$ cat config.mk
export PLATFORM = asap7
export DESIGN_NAME = writeback_arbiter
export DESIGN_NICKNAME = d
export VERILOG_FILES = /design/src/rtl/writeback_pkg.sv /design/src/rtl/wb_fifo.sv /design/src/rtl/writeback_arbiter.sv
export SDC_FILE = /design/constraint.sdc
export NUM_CORES = 1
export LEC_CHECK = 0
export ABC_CLOCK_PERIOD_IN_PS = 410
export BUFFER_PORTS_ARGS = -buffer_cell BUFx2_ASAP7_75t_R
export CORE_AREA = 0.5 0.5 23.5 16.8
export CORNER = TC
export DETAILED_ROUTE_END_ITERATION = 8
export DIE_AREA = 0 0 24 17.3
export PLACE_DENSITY = 0.57
export SKIP_CTS_REPAIR_TIMING = 1
export SLEW_MARGIN = 20
export SYNTH_ARGS = -nofsm -noshare
export SYNTH_HDL_FRONTEND = slang
export SYNTH_SLANG_ARGS = --single-unit
export TNS_END_PERCENT = 100
$ cat constraint.sdc
# times in ps, capacitances in fF
create_clock -name clock -period 410 [get_ports clock]
set_clock_uncertainty 20 [all_clocks]
set_input_delay 82 -clock clock [delete_from_list [all_inputs] [get_ports clock]]
set_output_delay 82 -clock clock [all_outputs]
set_load 1 [all_outputs]
$ cat src/rtl/writeback_pkg.sv
// -----------------------------------------------------------------------------
// writeback_pkg
// Shared definitions for the register-file write-back path: default widths,
// register count, the queued write record and the source indices used by the
// round-robin arbiter.
// -----------------------------------------------------------------------------
package writeback_pkg;

    localparam int DEFAULT_DATA_W = 32;
    localparam int DEFAULT_ADDR_W = 4;
    localparam int NUM_REGS       = 2 ** DEFAULT_ADDR_W;

    // One pending register-file write at the default widths.
    typedef struct packed {
        logic [DEFAULT_ADDR_W-1:0] rd;
        logic [DEFAULT_DATA_W-1:0] data;
    } wb_entry_t;

    // Source indices; also the encoding of the round-robin preference flop.
    localparam logic SRC_MEM = 1'b0;
    localparam logic SRC_ALU = 1'b1;

endpackage

$ cat src/rtl/wb_fifo.sv
// -----------------------------------------------------------------------------
// wb_fifo
// Small FIFO of {rd, data} write records, one instance per write source.
// Each slot carries its own valid bit, so full/empty fall out of the valid
// vector and the per-slot valid/rd view can feed hazard and busy logic.
//
// Ports:
//   clock, reset_n           clock, async active-low reset
//   push, push_rd, push_data enqueue (ignored when full)
//   pop                      dequeue head (ignored when empty)
//   head_rd, head_data       oldest entry
//   full, empty              occupancy flags
//   entry_valid[DEPTH]       per-slot valid bits
//   entry_rd[DEPTH*ADDR_W]   per-slot destination registers, slot i at i*ADDR_W
// -----------------------------------------------------------------------------
module wb_fifo #(
    parameter int DEPTH  = 2,
    parameter int ADDR_W = 4,
    parameter int DATA_W = 32
) (
    input  logic                     clock,
    input  logic                     reset_n,
    input  logic                     push,
    input  logic [ADDR_W-1:0]        push_rd,
    input  logic [DATA_W-1:0]        push_data,
    input  logic                     pop,
    output logic [ADDR_W-1:0]        head_rd,
    output logic [DATA_W-1:0]        head_data,
    output logic                     full,
    output logic                     empty,
    output logic [DEPTH-1:0]         entry_valid,
    output logic [DEPTH*ADDR_W-1:0]  entry_rd
);

    localparam int              PTR_W = (DEPTH > 1) ? $clog2(DEPTH) : 1;
    localparam logic [PTR_W-1:0] LAST = PTR_W'(DEPTH - 1);

    logic [PTR_W-1:0] wr_ptr_q, wr_ptr_d;
    logic [PTR_W-1:0] rd_ptr_q, rd_ptr_d;
    logic [DEPTH-1:0] valid_q, valid_d;
    logic [ADDR_W-1:0] rd_mem   [DEPTH];
    logic [DATA_W-1:0] data_mem [DEPTH];
    logic do_push, do_pop;

    // Pointers wrap modulo DEPTH, which need not be a power of two.
    function automatic logic [PTR_W-1:0] ptr_inc(input logic [PTR_W-1:0] p);
        return (p == LAST) ? '0 : p + 1'b1;
    endfunction

    assign full    = &valid_q;
    assign empty   = ~|valid_q;
    assign do_push = push && !full;
    assign do_pop  = pop && !empty;

    // NOTE: every signal assigned here gets a default first, so no path leaves
    // it unassigned and no latch is inferred.
    always_comb begin
        wr_ptr_d = wr_ptr_q;
        rd_ptr_d = rd_ptr_q;
        valid_d  = valid_q;
        if (do_pop) begin
            valid_d[rd_ptr_q] = 1'b0;
            rd_ptr_d          = ptr_inc(rd_ptr_q);
        end
        if (do_push) begin
            valid_d[wr_ptr_q] = 1'b1;
            wr_ptr_d          = ptr_inc(wr_ptr_q);
        end
    end

    // NOTE: state flops use non-blocking assignments so every flop samples the
    // pre-edge values regardless of statement order.
    always_ff @(posedge clock or negedge reset_n) begin
        if (!reset_n) begin
            wr_ptr_q <= '0;
            rd_ptr_q <= '0;
            valid_q  <= '0;
        end else begin
            wr_ptr_q <= wr_ptr_d;
            rd_ptr_q <= rd_ptr_d;
            valid_q  <= valid_d;
        end
    end

    // NOTE: payload storage has no reset; a slot is only observed while its
    // valid bit is set, and the valid bits are reset.
    always_ff @(posedge clock) begin
        if (do_push) begin
            rd_mem[wr_ptr_q]   <= push_rd;
            data_mem[wr_ptr_q] <= push_data;
        end
    end

    assign head_rd     = rd_mem[rd_ptr_q];
    assign head_data   = data_mem[rd_ptr_q];
    assign entry_valid = valid_q;

    always_comb begin
        entry_rd = '0;
        for (int i = 0; i < DEPTH; i++) begin
            entry_rd[i*ADDR_W +: ADDR_W] = rd_mem[i];
        end
    end

endmodule

$ cat src/rtl/writeback_arbiter.sv
// -----------------------------------------------------------------------------
// writeback_arbiter
// Collects ALU and load-unit results into per-source FIFOs and issues one
// register-file write per cycle through a registered output stage. Blocks
// cross-source WAW reordering and exports a busy bitmap for decode stalls.
//
// Ports:
//   clock, reset_n                     clock, async active-low reset
//   alu_valid/ready/rd/data            ALU result handshake
//   mem_valid/ready/rd/data            load-unit result handshake
//   RegWrite, WriteRegister, WriteData register-file write port (registered)
//   busy_mask                          bit r set while a write to r is pending
//
// Optional build macro WB_FWD_EN adds a combinational forwarding view:
//   fwd_rs1, fwd_rs2   in   source registers to look up
//   fwd_hit1, fwd_hit2 out  output port is writing that register this cycle
//   fwd_data1/2        out  WriteData on a hit, else 0
// -----------------------------------------------------------------------------
module writeback_arbiter
    import writeback_pkg::*;
#(
    parameter int DATA_W     = DEFAULT_DATA_W,
    parameter int ADDR_W     = DEFAULT_ADDR_W,
    parameter int FIFO_DEPTH = 2
) (
    input  logic                     clock,
    input  logic                     reset_n,
    input  logic                     alu_valid,
    output logic                     alu_ready,
    input  logic [ADDR_W-1:0]        alu_rd,
    input  logic [DATA_W-1:0]        alu_data,
    input  logic                     mem_valid,
    output logic                     mem_ready,
    input  logic [ADDR_W-1:0]        mem_rd,
    input  logic [DATA_W-1:0]        mem_data,
    output logic                     RegWrite,
    output logic [ADDR_W-1:0]        WriteRegister,
    output logic [DATA_W-1:0]        WriteData,
    output logic [(2**ADDR_W)-1:0]   busy_mask
`ifdef WB_FWD_EN
    ,
    input  logic [ADDR_W-1:0]        fwd_rs1,
    input  logic [ADDR_W-1:0]        fwd_rs2,
    output logic                     fwd_hit1,
    output logic                     fwd_hit2,
    output logic [DATA_W-1:0]        fwd_data1,
    output logic [DATA_W-1:0]        fwd_data2
`endif
);

    localparam int NREG = 2 ** ADDR_W;

    logic                     alu_push, alu_pop, alu_full, alu_empty;
    logic                     mem_push, mem_pop, mem_full, mem_empty;
    logic [ADDR_W-1:0]        alu_head_rd, mem_head_rd;
    logic [DATA_W-1:0]        alu_head_data, mem_head_data;
    logic [FIFO_DEPTH-1:0]    alu_entry_valid, mem_entry_valid;
    logic [FIFO_DEPTH*ADDR_W-1:0] alu_entry_rd, mem_entry_rd;

    logic                     alu_rd_in_mem, mem_rd_in_alu;
    logic                     any_pending, grant;
    logic                     pref_q, pref_d;
    logic                     reg_write_q, reg_write_d;
    logic [ADDR_W-1:0]        wreg_q, wreg_d;
    logic [DATA_W-1:0]        wdata_q, wdata_d;

    wb_fifo #(.DEPTH(FIFO_DEPTH), .ADDR_W(ADDR_W), .DATA_W(DATA_W)) u_alu_fifo (
        .clock       (clock),
        .reset_n     (reset_n),
        .push        (alu_push),
        .push_rd     (alu_rd),
        .push_data   (alu_data),
        .pop         (alu_pop),
        .head_rd     (alu_head_rd),
        .head_data   (alu_head_data),
        .full        (alu_full),
        .empty       (alu_empty),
        .entry_valid (alu_entry_valid),
        .entry_rd    (alu_entry_rd)
    );

    wb_fifo #(.DEPTH(FIFO_DEPTH), .ADDR_W(ADDR_W), .DATA_W(DATA_W)) u_mem_fifo (
        .clock       (clock),
        .reset_n     (reset_n),
        .push        (mem_push),
        .push_rd     (mem_rd),
        .push_data   (mem_data),
        .pop         (mem_pop),
        .head_rd     (mem_head_rd),
        .head_data   (mem_head_data),
        .full        (mem_full),
        .empty       (mem_empty),
        .entry_valid (mem_entry_valid),
        .entry_rd    (mem_entry_rd)
    );

    // Cross-source WAW check: an incoming rd may not overtake a queued write
    // to the same register in the other FIFO. rd 0 is never written, so it
    // never stalls.
    always_comb begin
        alu_rd_in_mem = 1'b0;
        mem_rd_in_alu = 1'b0;
        for (int i = 0; i < FIFO_DEPTH; i++) begin
            if (mem_entry_valid[i] && mem_entry_rd[i*ADDR_W +: ADDR_W] == alu_rd)
                alu_rd_in_mem = 1'b1;
            if (alu_entry_valid[i] && alu_entry_rd[i*ADDR_W +: ADDR_W] == mem_rd)
                mem_rd_in_alu = 1'b1;
        end
    end

    // MEM wins a same-cycle collision on one register; mem_ready never looks
    // at ALU inputs, so the ALU ready path cannot loop back on itself.
    assign mem_ready = !mem_full && !(mem_rd_in_alu && mem_rd != '0);
    assign alu_ready = !alu_full
                    && !(alu_rd != '0 && (alu_rd_in_mem
                                          || (mem_valid && mem_ready && mem_rd == alu_rd)));
    assign alu_push  = alu_valid && alu_ready;
    assign mem_push  = mem_valid && mem_ready;

    // Round-robin: pref_q names the source to favour on the next tie and is
    // flipped to the other source after every grant.
    always_comb begin
        any_pending = !alu_empty || !mem_empty;
        if (!alu_empty && !mem_empty) grant = pref_q;
        else if (!mem_empty)          grant = SRC_MEM;
        else                          grant = SRC_ALU;

        alu_pop     = any_pending && (grant == SRC_ALU);
        mem_pop     = any_pending && (grant == SRC_MEM);

        pref_d      = pref_q;
        reg_write_d = 1'b0;
        wreg_d      = wreg_q;
        wdata_d     = wdata_q;
        if (any_pending) begin
            pref_d      = ~grant;
            wreg_d      = (grant == SRC_ALU) ? alu_head_rd   : mem_head_rd;
            wdata_d     = (grant == SRC_ALU) ? alu_head_data : mem_head_data;
            // rd 0 entries drain through the stage without a write strobe.
            reg_write_d = (wreg_d != '0);
        end
    end

    always_ff @(posedge clock or negedge reset_n) begin
        if (!reset_n) begin
            pref_q      <= SRC_MEM;
            reg_write_q <= 1'b0;
            wreg_q      <= '0;
            wdata_q     <= '0;
        end else begin
            pref_q      <= pref_d;
            reg_write_q <= reg_write_d;
            wreg_q      <= wreg_d;
            wdata_q     <= wdata_d;
        end
    end

    assign RegWrite      = reg_write_q;
    assign WriteRegister = wreg_q;
    assign WriteData     = wdata_q;

    always_comb begin
        busy_mask = '0;
        for (int i = 0; i < FIFO_DEPTH; i++) begin
            if (alu_entry_valid[i]) busy_mask[alu_entry_rd[i*ADDR_W +: ADDR_W]] = 1'b1;
            if (mem_entry_valid[i]) busy_mask[mem_entry_rd[i*ADDR_W +: ADDR_W]] = 1'b1;
        end
        if (reg_write_q) busy_mask[wreg_q] = 1'b1;
        busy_mask[0] = 1'b0;
    end

`ifdef WB_FWD_EN
    always_comb begin
        fwd_hit1  = reg_write_q && (wreg_q == fwd_rs1) && (fwd_rs1 != '0);
        fwd_hit2  = reg_write_q && (wreg_q == fwd_rs2) && (fwd_rs2 != '0);
        fwd_data1 = fwd_hit1 ? wdata_q : '0;
        fwd_data2 = fwd_hit2 ? wdata_q : '0;
    end
`endif

endmodule

Word-level counts from Yosys, hierarchy flattened
Memory sizes are Yosys's and may differ from the RTL's.
Cells that the tools add are included.
{ "classes": {"n_mul": 0, "muxes": 44, "n_addsub": 4, "order_cmp": 18, "n_reduce_logical": 40, "div_mod_pow": 0, "bitwise": 11, "n_shift": 0, "n_eq_ne": 5} }
{ "op_table": {"columns": ["operator", "count"], "rows": [
  ["2-to-1 mux 16 bit", 5],
  ["OR 16 bit", 4],
  ["2-to-1 mux 32 bit", 1],
  ["logical AND 1 bit", 27],
  ["less-than comparator 4 x 5 -> 1 bit, second input constant", 5],
  ["2-to-1 mux 1 bit", 24],
  ["demux 1 bit (select 4 bit)", 5],
  ["== test 4 bit", 5],
  ["greater-or-equal comparator 4 x 1 -> 1 bit, second input constant", 5],
  ["nonzero test 4 bit", 3],
  ["less-than comparator 1 x 2 -> 1 bit, second input constant", 4],
  ["2-to-1 mux 2 bit", 4],
  ["adder 1 bit, second input constant", 4],
  ["AND 2 bit", 2],
  ["demux 1 bit (select 1 bit)", 4],
  ["greater-or-equal comparator 1 bit, second input constant", 4],
  ["zero test 1 bit", 4],
  ["2-to-1 mux 4 bit", 1],
  ["inverter 2 bit", 2],
  ["OR 2 bit", 2],
  ["AND reduction 2 bit", 2],
  ["OR reduction 2 bit", 2],
  ["logical OR 1 bit", 2],
  ["inverter 1 bit", 1]
]} }
{ "word_totals": {"latchBits": 0, "regBits": 46, "mem_bits_rw": 144, "wordCells": 136, "input_bits": 76, "n_memories": 4, "out_inout_bits": 55, "rom_bits": 0} }
{ "mem_list": {"columns": ["name", "depth", "word_bits", "rd", "rd_ports_with_merged_regs", "write_ports", "line_no", "rtl"], "rows": [
  ["u_alu_fifo.data_mem", 2, 32, 1, 0, 1, "wb_fifo.sv:42", "logic [DATA_W-1:0] data_mem [DEPTH];"],
  ["u_mem_fifo.data_mem", 2, 32, 1, 0, 1, "wb_fifo.sv:42", null],
  ["u_alu_fifo.rd_mem", 2, 4, 3, 0, 1, "wb_fifo.sv:41", "logic [ADDR_W-1:0] rd_mem [DEPTH];"],
  ["u_mem_fifo.rd_mem", 2, 4, 3, 0, 1, "wb_fifo.sv:41", null]
]} }

Longest topological paths before layout
An unclocked memory read counts as a cell.
{ "depth": {"ltp_word": 18, "mapped_depth": 9, "mapped_depth_nobuf": 6} }

Hierarchy
From an unflattened synthesis, not the netlist that was laid out.
{ "unflattened": {"cells_unflattened": 1090, "hier_area_um2": 141.149} }
{ "modules_own_cells": {"columns": ["module", "instances", "area_each_um2", "cells_each"], "rows": [
  ["wb_fifo", 2, 49.164, 376],
  ["writeback_arbiter", 1, 42.821, 338]
]} }

Worst setup path before layout
Ideal clock, no wire load.
{ "synth_timing": {"kind": "input to output", "start": "input mem_rd[0]", "end": "output alu_ready", "cell_stages": 7, "slack_ps": 3.5, "arrival_ps": 304.5, "cell_sequence": "BUFx4f -> OR4x1 -> OA211x2 -> AO22x2 -> OA21x2 -> BUFx2 -> AND2x2"} }
{ "synth_between": {"elab_chain_cells": 13, "elab_cells_between_ends": 17, "classes_between": "eq/ne (3); mux (2); reduce/logical (12)"} }
{ "synth_lines": {"columns": ["item", "line_no", "rtl"], "rows": [
  ["from (decl)", "writeback_arbiter.sv:34", "input logic [ADDR_W-1:0] mem_rd,"],
  ["== test 4 bit", "writeback_arbiter.sv:106", "if (alu_entry_valid[i] && alu_entry_rd[i*ADDR_W +: ADDR_W] == mem_rd)"],
  ["logical AND 1 bit", "writeback_arbiter.sv:106", null],
  ["2-to-1 mux 1 bit (2 in a row)", "writeback_arbiter.sv:106", null],
  ["logical AND 1 bit", "writeback_arbiter.sv:113", "assign mem_ready = !mem_full && !(mem_rd_in_alu && mem_rd != '0);"],
  ["zero test 1 bit", "writeback_arbiter.sv:113", null],
  ["logical AND 1 bit", "writeback_arbiter.sv:113", null],
  ["logical AND 1 bit", "writeback_arbiter.sv:116", "|| (mem_valid && mem_ready && mem_rd == alu_rd)));"],
  ["logical AND 1 bit (*)", "writeback_arbiter.sv:116", null],
  ["logical OR 1 bit (*)", "writeback_arbiter.sv:116", null],
  ["logical AND 1 bit (*)", "writeback_arbiter.sv:115", "&& !(alu_rd != '0 && (alu_rd_in_mem"],
  ["zero test 1 bit (*)", "writeback_arbiter.sv:115", null],
  ["logical AND 1 bit (*)", "writeback_arbiter.sv:115", null],
  ["to (decl)", "writeback_arbiter.sv:29", "output logic alu_ready,"]
]} }
Every way passes the cells marked *; elsewhere a longest branch is shown, timed or not.

Final worst setup path
{ "layout_timing": {"start": "register u_mem_fifo.valid_q[1], in the netlist u_mem_fifo.entry_valid[1]", "end": "output busy_mask[5]"} }
{ "layout_between": {"elab_chain_cells": 3} }
{ "layout_lines": {"columns": ["item", "line_no", "rtl"], "rows": [
  ["from (decl)", "wb_fifo.sv:40", "logic [DEPTH-1:0] valid_q, valid_d;"],
  ["from (signal assigned)", "wb_fifo.sv:81", "valid_q <= valid_d;"],
  ["2-to-1 mux 16 bit (*)", "writeback_arbiter.sv:166", "if (mem_entry_valid[i]) busy_mask[mem_entry_rd[i*ADDR_W +: ADDR_W]] = 1'b1;"],
  ["OR 16 bit (no source line)", null, null],
  ["2-to-1 mux 16 bit (*)", "writeback_arbiter.sv:168", "if (reg_write_q) busy_mask[wreg_q] = 1'b1;"],
  ["to (decl)", "writeback_arbiter.sv:39", "output logic [(2**ADDR_W)-1:0] busy_mask"]
]} }
Marked as above.

==> run_results.csv <==
group,metric,value,unit
critical_path,worst_setup_path_start_kind,"flip-flop",
die,rows,60,
run,drv_cap,0,
sta,worst_pin_slew,142,ps
clocking,cts.sinks,190,
die,die_area,415,sq um
sta,rsz0062_at_grt,"true",
logic_synthesis,ys_async_sr_fraction,0.242,
global_route,grt_max_degree,54,
drt,antenna_left,0,
logic_synthesis,yosys_warnings,1,
clocking,clk_latency,81,ps
critical_path,crit_required,308,ps
logic_synthesis,synth.avg_cell_area,0.129,sq um
worst_hold_path,min-delay-path-class,"input pin to flip-flop",
global_route,gr-total-overflow,0,
sta,setup_viol,7,
sta,min_period,417,ps
sta,hold_viol_final,0,
drt,first_pass_iters,4,
final_layout,antennaDiodeCount,0,
critical_path,slowest_stage,"DFFASRHQNx1",
critical_path,path_cells,"INVx1 -> AND3x1 -> AO32x1 -> OR3x1 -> BUFx2",
global_route,grt_pass1_wl,4.99,mm
final_layout,fillCellCount,1927,
drt,dr_total_vias,10600,
placement,place_ws,13.5,ps
sta,final.setup.worst_slack,-7.34,ps
sta,period_share,1.02,
critical_path,crit_fanout,6,
drt,routed_via_density,7.52,
critical_path,slowest_delay,77,ps
final_layout,nets,1356,
die,die-width,24,microns
clocking,clock_tree.buffer_depth,2,
global_route,grt_pass1_vias,8864,
logic_synthesis,synth_commonest_cells,"INVx1, NAND2x1, DFFHQNx1",
placement,dp_cells,1361,
clocking,root_buffer,"BUFx8",
pwr,p_total,3840,uW
logic_synthesis,synthCells,1105,
logic_synthesis,yosysSeqAreaShare,0.418,
final_layout,postLayoutCoreUtil,0.439,
placement,io_buffers,129,
clocking,cts_made_buffers,17,
critical_path,critical_path_class,"flip-flop to output pin",
status,status,"complete, but fails checks",
pwr,vdd_drop_max,6.57,mV
sta,slew_headroom,0.556,
logic_synthesis,yosysTopAreaCell,"DFFHQNx1",
clocking,cts_tree,"done",
drt,drt-initial-drc-count,320,
die,die_y,17.3,microns
die,coreArea,372,sq um
critical_path,crit_arrival,315,ps
placement,gp_congestion,0.580,
die,boundaryPins,131,
drt,drc,0,
logic_synthesis,yosysMostFrequentCell,"INVx1",
status,violations,"setup timing",
placement,dp_hpwl,2.44,mm
clocking,h-tree-depth,4,
pwr,power.leakage,0.135,uW
global_route,gr-usage-all-layers,0.0973,
die,initial_core_util,0.383,
logic_synthesis,synth_ff_type,"DFFHQNx1",
logic_synthesis,synth-seq-cells,190,
final_layout,fin_cells,1413,
logic_synthesis,synth.area.top_cells,"DFFHQNx1, DFFASRHQNx1, NAND2x1, AND3x1, OA211x2",
final_layout,areaGrowthSynthToFinish,14.8,%
drt,drt-total-wl,3.38,mm
logic_synthesis,synthesis.area,142,sq um
sta,slew_viol_final,0,
pwr,power_per_cell_area,23500,nW/um^2
logic_synthesis,ys_types,38,
logic_synthesis,synth_top_area_share,0.295,
drt,wl_per_cell,2.39,microns
critical_path,endpoint_kind,"output pin",
clocking,clkTransAtPathRegs,15,ps
final_layout,drive_gt1_frac,0.391,
sta,fmax,2.40,GHz
[stage by stage]
stage	setup TNS [ps]	instance area, sq um	hold WS, ps
after floorplan	0	144	31.0
after global placement	0	153	31.9
after detailed placement	0	153	32.5
after CTS	-149	161	-7.51
after global routing	-117	163	1.40
final	-27.8	163	5.34
[final cells by class]
class | count | area [sq um] | share of cell area
Clock buffer | 23 | 6.77 | 0.0414
Clock inverter | 9 | 1.04 | 0.00634
Tie cell | 47 | 2.06 | 0.0126
Tap cell | 120 | 3.50 | 0.0214
Sequential cell | 190 | 59.5 | 0.364
Timing Repair Buffer | 195 | 16.2 | 0.0990
Multi-Input combinational cell | 666 | 67.0 | 0.411
Inverter | 163 | 7.22 | 0.0442
[cells by family after synthesis]
group / count (synthesis) / share of synthesized area
and+or+nand+nor: 347 / 0.218
other: 2 / 0.000615
xor gates and xnor gates: 20 / 0.0227
DFF: 190 / 0.418
AOI/OAI and AO/OA: 299 / 0.230
buffers and inverters: 247 / 0.111
[path summary, 6_finish.rpt]
check | from | endpoint | slack, ps | cells past startpoint
max | u_mem_fifo.entry_valid[1]$_DFF_PN0_ | busy_mask[5] | -7 | 5
min | alu_data[12] | u_alu_fifo.data_mem[0][12]$_DFFE_PP_ | 5 | 2
max reg2reg | u_mem_fifo.entry_valid[1]$_DFF_PN0_ | WriteData[0]$_DFFE_PN0P_ | 56 | 6
min reg2reg | u_mem_fifo.data_mem[1][14]$_DFFE_PP_ | u_mem_fifo.data_mem[1][14]$_DFFE_PP_ | 32 | 1
max in group asynchronous | reset_n | WriteData[27]$_DFFE_PN0P_ | 263 | 3
min in group asynchronous | reset_n | u_alu_fifo.wr_ptr_q$_DFFE_PN0P_ | 11 | 2
[power by group]
part / internal [uW] / total, uW / switching [uW]
logic: 1050 / 2000 / 946
clock network: 363 / 599 / 237
registers: 1070 / 1240 / 173
[registers in the layout, indices dropped and copies added (netlist names)]
signal and count:
RegWrite 1, WriteData 32, WriteRegister 4, pref_q 1
u_alu_fifo.data_mem 64, u_alu_fifo.entry_valid 2, u_alu_fifo.rd_mem 8, u_alu_fifo.rd_ptr_q 1
u_alu_fifo.wr_ptr_q 1, u_mem_fifo.data_mem 64, u_mem_fifo.entry_valid 2, u_mem_fifo.rd_mem 8
u_mem_fifo.rd_ptr_q 1, u_mem_fifo.wr_ptr_q 1
[cells in the final DEF, fill, tap and decap left out, types with 9 or more instances in the layout]
| cell type | instances |
|---|---|
| INVx1 | 158 |
| NAND2x1 | 145 |
| DFFHQNx1 | 140 |
| BUFx2 | 127 |
| AND3x1 | 95 |
| OA21x2 | 84 |
| OA211x2 | 74 |
| OR3x1 | 61 |
| AO21x2 | 61 |
| BUFx3 | 55 |
| DFFASRHQNx1 | 46 |
| TIEHIx1 | 46 |
| OAI21x1 | 32 |
| AO21x1 | 18 |
| BUFx16f | 16 |
| AO32x1 | 12 |
| BUFx6f | 12 |
| XNOR2x2 | 10 |
| XOR2x2 | 9 |
[metal layers]
metal	vias to the layer above	routed length [microns]	global-route usage
M1	4019	-	-
M2	5822	1630	0.273
M3	674	1320	0.154
M4	107	336	0.0354
M5	2	82	0.0210
M6	0	0	0
M7	-	0	0
[critical path, delay by kind of cell (launching register included)]
family	cells	cell delay, ps
AOI/OAI and AO/OA	1	39
and+or+nand+nor	2	64
DFF	1	77
buffers and inverters	2	56
(Power assumes the default switching activity.)
